File: config.mk
export PLATFORM = asap7
export DESIGN_NAME = ray_scan_controller
export DESIGN_NICKNAME = d
export VERILOG_FILES = /design/src/rtl/ray_scan_controller.sv
export SDC_FILE = /design/constraint.sdc
export NUM_CORES = 1
export LEC_CHECK = 0
export BUFFER_PORTS_ARGS = -buffer_cell BUFx2_ASAP7_75t_R
export CORE_MARGIN = 1.5
export CORE_UTILIZATION = 58
export CORNER = TC
export CTS_CLUSTER_SIZE = 24
export DETAILED_ROUTE_END_ITERATION = 10
export MAX_ROUTING_LAYER = M5
export PLACE_DENSITY = 0.93
export REMOVE_ABC_BUFFERS = 1
export SLEW_MARGIN = 20
export SYNTH_ARGS = -nofsm -noshare
export SYNTH_HDL_FRONTEND = slang
export SYNTH_SLANG_ARGS = --single-unit
File: constraint.sdc
# times in ps, capacitances in fF
create_clock -name clk -period 370 [get_ports clk]
set_input_delay 55.5 -clock clk [delete_from_list [all_inputs] [get_ports clk]]
set_output_delay 55.5 -clock clk [all_outputs]
set_load 0.5 [all_outputs]
File: src/rtl/ray_scan_controller.sv
// Raster-order frame sequencer for generate_ray: issues SPP samples per pixel, tracks the tag/valid pipe.
// Pipe latency GEN_LATENCY advances; downstream backpressure freezes counters and pipe via gen_stall.
module ray_scan_controller #(
    parameter int H_RES       = 800,
    parameter int V_RES       = 600,
    parameter int SPP         = 4,
    parameter int GEN_LATENCY = 2
) (
    input  logic       clk,
    input  logic       rst,
    input  logic       start,
    input  logic       abort,
    input  logic       ray_ready,
    output logic [9:0] pixel_x,
    output logic [9:0] pixel_y,
    output logic       gen_stall,
    output logic       ray_valid,
    output logic [9:0] tag_x,
    output logic [9:0] tag_y,
    output logic [7:0] tag_sample,
    output logic       tag_last,
    output logic       busy,
    output logic       frame_done
);

    localparam logic [9:0] X_MAX = 10'(H_RES - 1);
    localparam logic [9:0] Y_MAX = 10'(V_RES - 1);
    localparam logic [7:0] S_MAX = 8'(SPP - 1);

    typedef enum logic [1:0] {IDLE, SCAN, DRAIN, DONE} state_t;

    typedef struct packed {
        logic       vld;
        logic [9:0] x;
        logic [9:0] y;
        logic [7:0] s;
        logic       last;
    } tag_t;

    state_t     state_q;
    tag_t       pipe_q [GEN_LATENCY];
    logic [9:0] x_q, x_d;
    logic [9:0] y_q, y_d;
    logic [7:0] s_q, s_d;
    logic       busy_q;
    logic       frame_done_q;
    logic       advance;
    logic       issue_last;
    logic       last_xfer;
    tag_t       issue;

    assign ray_valid  = pipe_q[GEN_LATENCY-1].vld;
    assign tag_x      = pipe_q[GEN_LATENCY-1].x;
    assign tag_y      = pipe_q[GEN_LATENCY-1].y;
    assign tag_sample = pipe_q[GEN_LATENCY-1].s;
    assign tag_last   = pipe_q[GEN_LATENCY-1].last;
    assign gen_stall  = ray_valid & ~ray_ready;
    assign pixel_x    = x_q;
    assign pixel_y    = y_q;
    assign busy       = busy_q;
    assign frame_done = frame_done_q;

    always_comb begin
        advance    = ~gen_stall;
        issue_last = (state_q == SCAN) && (x_q == X_MAX) && (y_q == Y_MAX) && (s_q == S_MAX);
        last_xfer  = ray_valid & ray_ready & tag_last;

        s_d = s_q + 8'd1;
        x_d = x_q;
        y_d = y_q;
        if (s_q == S_MAX) begin
            s_d = '0;
            x_d = x_q + 10'd1;
            if (x_q == X_MAX) begin
                x_d = '0;
                y_d = y_q + 10'd1;
            end
        end
        // Counters park at zero once the final sample has been issued.
        if (issue_last) begin
            x_d = '0;
            y_d = '0;
            s_d = '0;
        end

        issue.vld  = (state_q == SCAN);
        issue.x    = x_q;
        issue.y    = y_q;
        issue.s    = s_q;
        issue.last = issue_last;
    end

    always_ff @(posedge clk) begin
        if (rst || abort) begin
            state_q      <= IDLE;
            x_q          <= '0;
            y_q          <= '0;
            s_q          <= '0;
            busy_q       <= 1'b0;
            frame_done_q <= 1'b0;
            for (int i = 0; i < GEN_LATENCY; i++) begin
                pipe_q[i] <= '0;
            end
        end else begin
            frame_done_q <= 1'b0;
            if (advance) begin
                pipe_q[0] <= issue;
                for (int i = 1; i < GEN_LATENCY; i++) begin
                    pipe_q[i] <= pipe_q[i-1];
                end
            end
            case (state_q)
                IDLE: begin
                    // The frame_done cycle still belongs to the finished frame, so start is not taken there.
                    if (start && !frame_done_q) begin
                        state_q <= SCAN;
                        busy_q  <= 1'b1;
                    end
                end
                SCAN: begin
                    if (advance) begin
                        x_q <= x_d;
                        y_q <= y_d;
                        s_q <= s_d;
                        if (issue_last) begin
                            state_q <= DRAIN;
                        end
                    end
                end
                DRAIN: begin
                    if (last_xfer) begin
                        state_q <= DONE;
                        busy_q  <= 1'b0;
                    end
                end
                DONE: begin
                    state_q      <= IDLE;
                    frame_done_q <= 1'b1;
                end
                default: begin
                    state_q <= IDLE;
                    busy_q  <= 1'b0;
                end
            endcase
        end
    end

endmodule

Word level (Yosys, flattened, before mapping)
Memories as Yosys holds them, arrays and structs flattened.
Index checks and enable logic that the tools add are counted.
- register bits: 32
- word-level logic and storage cells: 66
- output and inout bits: 53
- bits of input ports: 5
- RAM bits: 60
- memories: 1
- memory list (name ; words ; bits a word ; read ports ; clocked after Yosys merged registers in ; write ports ; RTL line ; RTL):
    pipe_q ; 2 ; 30 ; 2 ; 0 ; 2 ; 41 ; tag_t pipe_q [GEN_LATENCY];
- bitwise gates (word level): 7
- $add $sub $neg: 3
- reductions and logical operators: 15
- mux-type cells: 24
- equality and inequality tests: 10
- operators with widths (operator ; count):
    $mux W10 ; 6
    $mux W30 ; 2
    $add A10 B1 Y10 const B ; 2
    $eq A10 B10 Y1 const B ; 2
    $mux W8 ; 2
    $add A8 B1 Y8 const B ; 1
    $eq A8 B2 Y1 const B ; 1
    $mux W1 ; 8
    $mux W2 ; 4
    $ne A2 B2 Y1 const B ; 4
    $pmux W2 S4 ; 1
    $reduce_and A4 Y1 ; 2
    $reduce_and A3 Y1 ; 2
    $reduce_bool A2 Y1 ; 3
    $eq A2 B2 Y1 const B ; 2
    $logic_and A1 B1 Y1 ; 4
    $and A1 B1 Y1 ; 3
    $eq A2 B1 Y1 const B ; 1
    $logic_not A2 Y1 ; 1
    $not A1 Y1 ; 2
    $or A1 B1 Y1 ; 2
    $pmux W1 S2 ; 1
    $reduce_and A2 Y1 ; 1
    $logic_not A1 Y1 ; 1
    $logic_or A1 B1 Y1 ; 1

Longest topological paths before layout
Gate-level depths: netlist (run 1).
- depth after elaboration: 7
- gate-level depth with buffers: 7

Worst setup path after synthesis (run 1)
Ideal clock, no wire load.
- kind: register -> register
- from: reg s_q[0]
- to: reg y_q[5], in the netlist pixel_y[5]
- slack: 77.1 ps
- library setup time: 20.7 ps
- clock period less this slack: 292.9 ps
- data required time: 349.3 ps
- stages on the path, launching flop included: 8
- arrival time: 272.2 ps
- path through: DFFHQNx1 OR2x2 OR5x1 BUFx3 OR3x2 BUFx6f OR3x1 AOI221x1
- longest elaborated chain between the ends: 4
- elaborated cells on any way between the ends: 6
- classes of those cells: eq/ne: 1; mux: 1; reduce/logical: 4
- ends and longest elaborated chain (what ; RTL line ; RTL):
    start, declared ; 44 ; logic [7:0] s_q, s_d;
    start signal, assigned ; 98 ; s_q <= '0;
    start signal, assigned ; 124 ; s_q <= s_d;
    $eq A8 B2 Y1 * ; 65, 71 ;
    $logic_and A1 B1 Y1 ; 65 ; issue_last = (state_q == SCAN) && (x_q == X_MAX) && (y_q == Y_MAX) && (s_q == S_MAX);
    $reduce_bool A2 Y1 (no source line) ; -- ;
    $reduce_and A4 Y1 (no source line) ; -- ;
    end signal, assigned ; 123 ; y_q <= y_d;
    end, declared ; 43 ; logic [9:0] y_q, y_d;
Mark *: on every way between the ends. The rest lies on a longest branch, timed or not.
A chain may end at the register's enable or synchronous reset.

==> results.tsv, run 1 <==
metric	value	unit
clk_latency	69	ps
via_count	3791	
synth_warnings	1	
power.density	7620	mW/mm²
r2r-end	pixel_y[7]	
cts_sinks	92	
rsz0062_at_grt	no	
wl_m3	456	µm
syn2layout_area_growth	4.56	%
drt-pass1-iter-count	4	
m4_wirelength	67	µm
cts_setup_buffers	0	
fin_nets	500	
wirelength	947	µm
fmax	2490	MHz
cts_buffer_depth	2	
fin_ws	-31.1	ps
wl_m2	369	µm
cts.htree.levels	3	
grt.overflow.total	0	
cts-root-buf	BUFx2	
netlist_area	61.0	µm²
die_h	13.3	µm
hp-class	in2reg	
core_area	102	µm²
antenna_left	0	
whs_path_depth	3	
grt_max_degree	117	
setup_viol	1	
io_pins	58	
crit_required	315	ps
seqCellArea	26.8	µm²
route.detailed.drc	0	
crit_path_start	pipe_q[0][59]	
crit_fanout	116	
period_needed	401	ps
ys_ff_latch	92	
syn-instance-count	502	
track_usage	8.62	%
fp.dieW	13.3	µm
first_global_vias	3508	
ff2ff_path_depth	5	
crit_chain	NOR2x1 -> BUFx6f -> BUFx2	
place.gp.congestion	0.541	
instances_no_fill	574	
port_buffers	57	
crit_arrival	346	ps
fin_hold_ws	15.3	ps
initial_utilization	59.9	%
worst_path_dominant_cell_family	buffers and inverters	
synth.yosys.seq_area_share	43.9	%
preCtsSetupSlack	50.1	ps
rows	37	
cp_slowest_cell	DFFHQNx1	
synth_area_per_cell	0.122	µm²
slew_headroom	15.0	%
num-fill-cells	523	
synth.distinct_cells	27	
grt_pass1_wl	1580	µm
placed_cells	558	
cts_buffers	9	
cp-end-kind	output port	
p_leak	62.4	nW
finalHoldViolations	0	
fin_area	63.8	µm²
timing_worst_setup_path_type	reg2out	
multiInputGateArea	24.4	µm²
layout-drive-gt1-share	32.6	%
ctsHoldBuffers	0	
n_antenna_cell	0	
cts_tree	built	
path_depth	3	
wl_per_cell	1.65	µm
dp_hpwl	651	µm
dr.first_iter.drc_count	157	
r2r_slack	46	ps
dieArea	176	µm²
slowest_delay	71	ps
vdd_drop_max	0.00245	V
endpoint	gen_stall	
fin_setup_tns	-31.1	ps
postCtsResizedCells	0	
timing.final.crit_share	108	%
violations	negative setup slack	
rr_startpoint	s_q[0]	
place_area	62.0	µm²
clk_pin_slew	41	ps
crit_buf_inv	2	
fin_worst_skew	6.43	ps
worst_slew_pin_slew	272	ps
setup.worst_path.start_class	flop	
drv_cap	0	
final-max-slew-violation-count	0	
status	finished, violations left	
viasPerCell	6.60	
-- layout by cell type, fill, tap and decap left out --
cell      synthesis  final
AOI21x1           6      6
AND2x2            8      8
OR3x1            16     16
AO31x2            2      2
AND5x1            5      5
OR4x1             7      7
OAI21x1           3      3
INVx1            92     92
INVx3             0      1
AND4x1            3      3
BUFx2            75     67
NOR2x1            5      5
NOR3x1            1      1
AO21x1           10     10
OR3x2             1      1
OR2x2             7      7
INVx2             2      2
NAND2x1          71     71
OA21x2            5      5
BUFx10            0      2
OA211x2          58     58
DFFHQNx1         92     92
XNOR2x2           4      4
BUFx6f            1      2
BUFx4f            0      2
OA31x2            1      1
OR5x1             8      8
BUFx24            0      1
AOI221x1          1      1
AND3x1           17     17
-- stage by stage --
step	total power, mW	util (%)
after global placement	0.317	60.8
after floorplan	0.315	-
after detailed placement	0.318	60.8
final	0.486	62.6
after CTS	0.488	62.6
after global routing	0.498	62.6
-- final cells by class --
type / instances / share of cell area [%]
sequential: 92 / 42.0
multi-input combinational: 239 / 38.2
timing repair buffer: 59 / 6.97
inverter: 94 / 6.49
tap: 74 / 3.38
clock buffer: 15 / 2.83
clock inverter: 1 / 0.114
-- worst min-delay path by stage --
stage,to,from
finish,pipe_q[0][0],ray_ready
global route,pipe_q[0][0],ray_ready
CTS,pipe_q[0][0],ray_ready
detailed placement,pixel_y[5],pixel_y[5]
global placement,pixel_y[5],pixel_y[5]
floorplan,pixel_y[5],pixel_y[5]
-- registers in the layout (all words and copies together) (netlist names) --
signal      cells
pixel_y        10
busy            1
pixel_x        10
pipe_q         60
state_q         2
s_q             8
frame_done      1
-- power breakdown --
group / switching (mW) / total (mW) / internal, mW
Sequential: 0.000909 / 0.293 / 0.292
Clock: 0.0954 / 0.183 / 0.0871
Combinational: 0.00697 / 0.0107 / 0.00369
Total: 0.103 / 0.486 / 0.383
-- Yosys cell counts, drive strengths merged --
cell	count	share of area, %
XNOR2	4	1.1
OA31	1	0.36
OR3	17	2.5
AND5	5	0.96
OR2	7	1.0
AND4	3	0.50
NAND2	71	10
NOR3	1	0.26
OA211	58	11
DFFHQN	92	44
OR5	8	1.5
NOR2	5	0.72
AO21	10	1.4
AOI21	6	1.1
AO31	2	0.76
OA21	5	0.84
OAI21	3	0.57
AND3	17	2.4
AND2	8	1.1
AOI221	1	0.33
OR4	7	1.2
INV	94	6.8
BUF	77	9.3
-- per-layer routing --
| layer | vias up | GRT usage [%] | share of wire [%] |
|---|---|---|---|
| M7 | - | - | 0 |
| M4 | 58 | 2.12 | 7.1 |
| M2 | 1988 | 14.6 | 39 |
| M1 | 1567 | - | - |
| M3 | 178 | 12.5 | 48 |
| M5 | 0 | 3.28 | 5.6 |
| M6 | 0 | - | 0 |
-- worst reg2reg max path: cells and delay by family (launching register included) --
kind               cells  stage delay [ps]
AOI/OAI and AO/OA      1               18
DFF                    1               69
and+or+nand+nor        4              225
-- kinds of logic (layout without fill, tap and decap cells) --
group,count (synthesis),in the layout,synth area share (%)
XOR/XNOR,4,4,1.05
buffers and inverters,171,169,16.1
flip-flops,92,92,43.9
AO/OA/AOI/OAI,86,86,16.5
AND/OR/NAND/NOR,149,149,22.4
Note: power is estimated with default switching activity, not from simulation.
==> inputs of run 2 (changes only) <==
--- a/config.mk
+++ b/config.mk
@@ -14,6 +14,7 @@
 export MAX_ROUTING_LAYER = M5
 export PLACE_DENSITY = 0.93
 export REMOVE_ABC_BUFFERS = 1
+export SETUP_SLACK_MARGIN = 10.0
 export SLEW_MARGIN = 20
 export SYNTH_ARGS = -nofsm -noshare
 export SYNTH_HDL_FRONTEND = slang
==> run 2 against run 1 <==
The flow still finishes with violations (negative setup slack). Non-clock buffer count did not move. Setup slack gained 8.8 ps. Via count increased by 0.16%. Register-to-register slack is essentially flat. Critical endpoint unchanged. Largest power group unchanged.
==> results.tsv, run 2 (same netlist as run 1, synthesis figures left out) <==
metric	value	unit	change
crit_required	315	ps	about the same
cts_buffer_depth	2		unchanged
finalHoldViolations	0		unchanged
crit_fanout	116		unchanged
seqPwrFrac	60.3	%	about the same
status	finished, violations left		unchanged
hp-class	in2reg		unchanged
slew_headroom	25.8	%	was 15.0%
worst_path_dominant_cell_family	buffers and inverters		unchanged
grt_pass1_wl	1580	µm	unchanged
core_area	102	µm²	unchanged
cp-end-kind	output port		unchanged
io_pins	58		unchanged
fmax	2550	MHz	was 2490 MHz
r2r_slack	46	ps	about the same
pwr-share-comb	2.2	%	about the same
largest_register_ffs	60		unchanged
clk_pin_slew	40	ps	was 41 ps
layout_common_cells	92 x INVx1, 92 x DFFHQNx1, 71 x NAND2x1		unchanged
cp_slowest_cell	DFFHQNx1		unchanged
dieArea	176	µm²	unchanged
wl_per_cell	1.65	µm	about the same
dr.first_iter.drc_count	141		was 157
layout-drive-gt1-share	32.6	%	unchanged
period_needed	392	ps	was 401 ps
fin_ws	-22.3	ps	was -31.1 ps
drv_cap	0		unchanged
cts_setup_buffers	0		unchanged
crit_chain	NOR2x1 -> BUFx8 -> BUFx2		was NOR2x1 -> BUFx6f -> BUFx2
track_usage	8.62	%	unchanged
viasPerCell	6.61		was 6.60
crit_buf_inv	2		unchanged
p_leak	62.5	nW	was 62.4 nW
cts_sinks	92		unchanged
cts-root-buf	BUFx2		unchanged
timing.final.crit_share	106	%	was 108%
worstHoldEndpoint	pipe_q[0][0]		unchanged
clk_latency	69	ps	about the same
p_sw_share	21.2	%	about the same
violations	negative setup slack		unchanged
rows	37		unchanged
path_depth	3		unchanged
top_register	pipe_q		unchanged
rr_startpoint	s_q[0]		unchanged
n_antenna_cell	0		unchanged
wirelength	945	µm	was 947 µm
antenna_left	0		unchanged
cts.htree.levels	3		unchanged
cts_tree	built		unchanged
die_h	13.3	µm	unchanged
power.density	7620	mW/mm²	about the same
drt-pass1-iter-count	4		unchanged
cts_buffers	9		unchanged
timing_worst_setup_path_type	reg2out		unchanged
clockPowerShare	37.5	%	about the same
slowest_delay	71	ps	about the same
ff2ff_path_depth	5		unchanged
grt_max_degree	117		unchanged
worst_slew_pin_slew	237	ps	was 272 ps
route.detailed.drc	0		unchanged
dp_hpwl	651	µm	unchanged
initial_utilization	59.9	%	unchanged
port_buffers	57		unchanged
crit_arrival	337	ps	was 346 ps
first_global_vias	3508		unchanged
p_sw	0.103	mW	about the same
post-route-util	62.6	%	about the same
rsz0062_at_grt	no		unchanged
power	0.486	mW	about the same
final-max-slew-violation-count	0		unchanged
syn2layout_area_growth	4.61	%	was 4.56%
hold_path.startpoint	ray_ready		unchanged
setup.worst_path.start_class	flop		unchanged
fin_worst_skew	6.43	ps	about the same
vdd_drop_max	0.00245	V	about the same
place.gp.congestion	0.541		unchanged
whs_path_depth	3		unchanged
grt.overflow.total	0		unchanged
fin_nets	500		unchanged
setup_viol	1		unchanged
p_int	0.383	mW	about the same
fp.dieW	13.3	µm	unchanged
r2r-end	pixel_y[7]		unchanged
via_count	3797		was 3791
-- run 2: changes by cell type in the layout (fill, tap and decap cells not counted) --
| cell | change |
|---|---|
| BUFx6f | -1 |
| BUFx8 | +1 |
-- run 2: repair_timing --
item,4_1_cts,5_1_grt
endpoints found under the setup margin,0,1
resized for setup,0,1
hold buffers,0,0
-- run 2: area by class of cell --
type	count	area, µm²
Inverter	94	4.14
Timing Repair Buffer	59	4.48
Tap cell	74	2.16
Clock inverter	1	0.0729
Multi-Input combinational cell	239	24.4
Sequential cell	92	26.8
Clock buffer	15	1.81
Fill cell	522	38.1
-- run 2: power by group through the flow --
stage / Combinational (mW) / Sequential (mW) / Clock, mW
2_1_floorplan: 0.00814 / 0.307 / 0
3_3_place_gp: 0.0105 / 0.307 / 0
3_5_place_dp: 0.0106 / 0.307 / 0
4_1_cts: 0.0106 / 0.293 / 0.184
5_1_grt: 0.0111 / 0.293 / 0.193
6_report: 0.0106 / 0.293 / 0.183
-- run 2: layer usage --
metal / wire (µm) / up-vias / GRT usage (%) / share of wire, %
M6: 0 / 0 / - / 0
M5: 53 / 0 / 3.28 / 5.6
M2: 370 / 1990 / 14.6 / 39
M1: - / 1567 / - / -
M3: 453 / 182 / 12.5 / 48
M7: 0 / - / - / 0
M4: 68 / 58 / 2.12 / 7.2
-- run 2: per-stage QoR --
step	hold WS [ps]	setup TNS (ps)	area, µm²	setup slack [ps]	instances
2_1_floorplan	60.6	-17281	55.3	-285	425
3_3_place_gp	64.8	0	62.0	56.7	558
3_5_place_dp	65.6	0	62.0	50.1	558
4_1_cts	12.5	0	63.8	15.5	574
5_1_grt	9.30	0	63.9	13.5	574
6_report	15.5	-22.3	63.9	-22.3	574
-- run 2: worst reg2reg max path, stage by stage (launching register included) --
cell and delay [ps]:
DFFHQNx1 69, OR2x2 32, OR5x1 68, NOR3x1 69, AND5x1 57, AO21x1 18
-- run 2: how the worst max path moves through the flow --
stage	start	endpoint	slack (ps)
finish	pipe_q[0][59]	gen_stall	-22
global route	pipe_q[0][59]	gen_stall	14
CTS	pipe_q[0][59]	gen_stall	16
detailed placement	ray_ready	pixel_y[7]	50
global placement	ray_ready	pixel_y[7]	57
floorplan	pipe_q[0][59]	pixel_x[7]	-285
==> inputs of run 3 (changes only) <==
--- a/config.mk
+++ b/config.mk
@@ -5,12 +5,12 @@
 export SDC_FILE = /design/constraint.sdc
 export NUM_CORES = 1
 export LEC_CHECK = 0
-export BUFFER_PORTS_ARGS = -buffer_cell BUFx2_ASAP7_75t_R
 export CORE_MARGIN = 1.5
-export CORE_UTILIZATION = 58
+export CORE_UTILIZATION = 63
 export CORNER = TC
 export CTS_CLUSTER_SIZE = 24
 export DETAILED_ROUTE_END_ITERATION = 10
+export DONT_BUFFER_PORTS = 1
 export MAX_ROUTING_LAYER = M5
 export PLACE_DENSITY = 0.93
 export REMOVE_ABC_BUFFERS = 1
@@ -19,3 +19,4 @@
 export SYNTH_ARGS = -nofsm -noshare
 export SYNTH_HDL_FRONTEND = slang
 export SYNTH_SLANG_ARGS = --single-unit
+export TNS_END_PERCENT = 10
==> run 3 against run 2 <==
The run now ends clean. Critical path depth up 2. Final cell count fell by 9.6%. Worst hold slack worse by 12 ps. Total power shrank 0.61%. Global-route usage increased by 0.28 points. Die area down 6.2%. Final area is 6.0% lower. Count of clock-buffer cells in the layout down 2. Non-clock buffer count down 53. Fmax rose by 21%. Critical endpoint is now pixel_y[7]. Highest routed layer unchanged.
==> results.tsv, run 3 (same netlist as run 1, synthesis figures left out) <==
metric	value	unit	change
rows	36		was 37
core_area	95.5	µm²	was 102 µm²
top_register	pipe_q		unchanged
fp.dieW	12.8	µm	was 13.3 µm
die_h	12.8	µm	was 13.3 µm
cp_slowest_cell	DFFHQNx1		unchanged
first_global_vias	3279		was 3508
fin_ws	45.9	ps	was -22.3 ps
power	0.484	mW	was 0.486 mW
dr.first_iter.drc_count	171		was 141
ff2ff_path_depth	5		unchanged
clk_pin_slew	43	ps	was 40 ps
wirelength	909	µm	was 945 µm
num-fill-cells	485		was 522
setup_viol	0		was 1
drv_cap	0		unchanged
crit_chain	OR2x2 -> OR5x1 -> NOR3x1 -> AND5x1 -> AO21x1		was NOR2x1 -> BUFx8 -> BUFx2
status	finished, final reports clean		was finished, violations left
whs_path_depth	3		unchanged
place_area	57.9	µm²	was 62.0 µm²
cp-end-kind	flop		was output port
viasPerCell	6.86		was 6.61
cts_sinks	92		unchanged
cts_setup_buffers	0		unchanged
fin_worst_skew	7.86	ps	was 6.43 ps
hold_path.startpoint	start		was ray_ready
crit_buf_inv	0		was 2
dieArea	165	µm²	was 176 µm²
worst_slew_pin_slew	173	ps	was 237 ps
layout-drive-gt1-share	24.6	%	was 32.6%
port_buffers	0		was 57
r2r_slack	46	ps	about the same
slowest_delay	71	ps	about the same
vdd_drop_max	0.00416	V	was 0.00245 V
worst_path_dominant_cell_family	simple AND/OR/NAND/NOR gates		was buffers and inverters
route.detailed.drc	0		unchanged
fin_hold_ws	3.39	ps	was 15.5 ps
grt_pass1_wl	1510	µm	was 1580 µm
rr_startpoint	s_q[0]		unchanged
cts-root-buf	BUFx2		unchanged
syn2layout_area_growth	-1.62	%	was 4.61%
fin_nets	447		was 500
rsz0062_at_grt	no		unchanged
p_leak	55.5	nW	was 62.5 nW
place.gp.congestion	0.558		was 0.541
timing.final.crit_share	87.6	%	was 106%
crit_fanout	15		was 116
instances_no_fill	519		was 574
crit_required	427	ps	was 315 ps
cts.htree.levels	3		unchanged
io_pins	58		unchanged
placed_cells	502		was 558
worstHoldEndpoint	busy		was pipe_q[0][0]
r2r-end	pixel_y[7]		unchanged
preCtsSetupSlack	52.6	ps	was 50.1 ps
fmax	3090	MHz	was 2550 MHz
initial_utilization	63.9	%	was 59.9%
cts_tree	built		unchanged
drt-pass1-iter-count	4		unchanged
setup.worst_path.start_class	flop		unchanged
grt.overflow.total	0		unchanged
slew_headroom	46.0	%	was 25.8%
fin_area	60.1	µm²	was 63.9 µm²
timing_worst_setup_path_type	reg2reg		was reg2out
via_count	3562		was 3797
final-max-slew-violation-count	0		unchanged
cts_buffer_depth	2		unchanged
period_needed	324	ps	was 392 ps
finalHoldViolations	0		unchanged
largest_register_ffs	60		unchanged
cts_buffers	9		unchanged
track_usage	8.90	%	was 8.62%
path_depth	5		was 3
n_antenna_cell	0		unchanged
wl_per_cell	1.75	µm	was 1.65 µm
antenna_left	0		unchanged
hp-class	in2reg		unchanged
dp_hpwl	645	µm	was 651 µm
clk_latency	69	ps	about the same
crit_arrival	381	ps	was 337 ps
power.density	8050	mW/mm²	was 7620 mW/mm²
grt_max_degree	62		was 117
layout_common_cells	92 x INVx1, 92 x DFFHQNx1, 71 x NAND2x1		unchanged
[run 3: cell count changes in the layout (fill, tap and decap cells not counted), sizes merged]
| cell | delta |
|---|---|
| INV | +1 |
| BUF | -55 |
| CKINVDC | +1 |
[run 3: layout make-up]
class / instances / area (µm²) / share of cell area, %
Inverter: 94 / 4.14 / 6.89
Multi-Input combinational cell: 239 / 24.4 / 40.6
Timing Repair Buffer: 6 / 0.569 / 0.947
Tap cell: 72 / 2.10 / 3.50
Clock buffer: 13 / 1.57 / 2.62
Sequential cell: 92 / 26.8 / 44.7
Clock inverter: 3 / 0.467 / 0.777
[run 3: worst max-delay path by stage]
stage / startpoint / end / slack, ps
after floorplan: pipe_q[0][59] / pixel_x[7] / -285
after global placement: s_q[0] / pixel_y[7] / 60
after detailed placement: s_q[0] / pixel_y[7] / 53
after CTS: s_q[0] / pixel_y[1] / 49
after global routing: s_q[0] / pixel_y[7] / 38
final: s_q[0] / pixel_y[7] / 46
[run 3: where the power goes]
part | switching, mW | total [mW] | internal (mW) | leakage (nW)
combinational | 0.00653 | 0.00968 | 0.00312 | 33.0
clock | 0.0999 | 0.181 | 0.0807 | 2.31
sequential | 0.000918 | 0.293 | 0.292 | 20.1
[run 3: per-stage QoR]
step,TNS (ps),utilization (%)
2_1_floorplan,-17281,-
3_3_place_gp,0,60.7
3_5_place_dp,0,60.7
4_1_cts,0,62.9
5_1_grt,0,62.9
6_report,0,62.9
[run 3: routing by layer]
metal / routed length (µm) / GRT usage [%] / vias to the layer above
M6: 0 / - / 0
M2: 367 / 16.6 / 1864
M3: 410 / 12.2 / 194
M5: 40 / 2.72 / 0
M1: - / - / 1461
M4: 90 / 2.12 / 43
M7: 0 / - / -
[run 3: repair_timing]
action,CTS,global route
hold endpoints to repair,2,0
resized for setup,0,0
hold buffers,1,0
[run 3: worst min-delay path, cell delays in order]
cell,delay (ps)
AND3x1,15
NAND2x1,11
AOI21x1,9
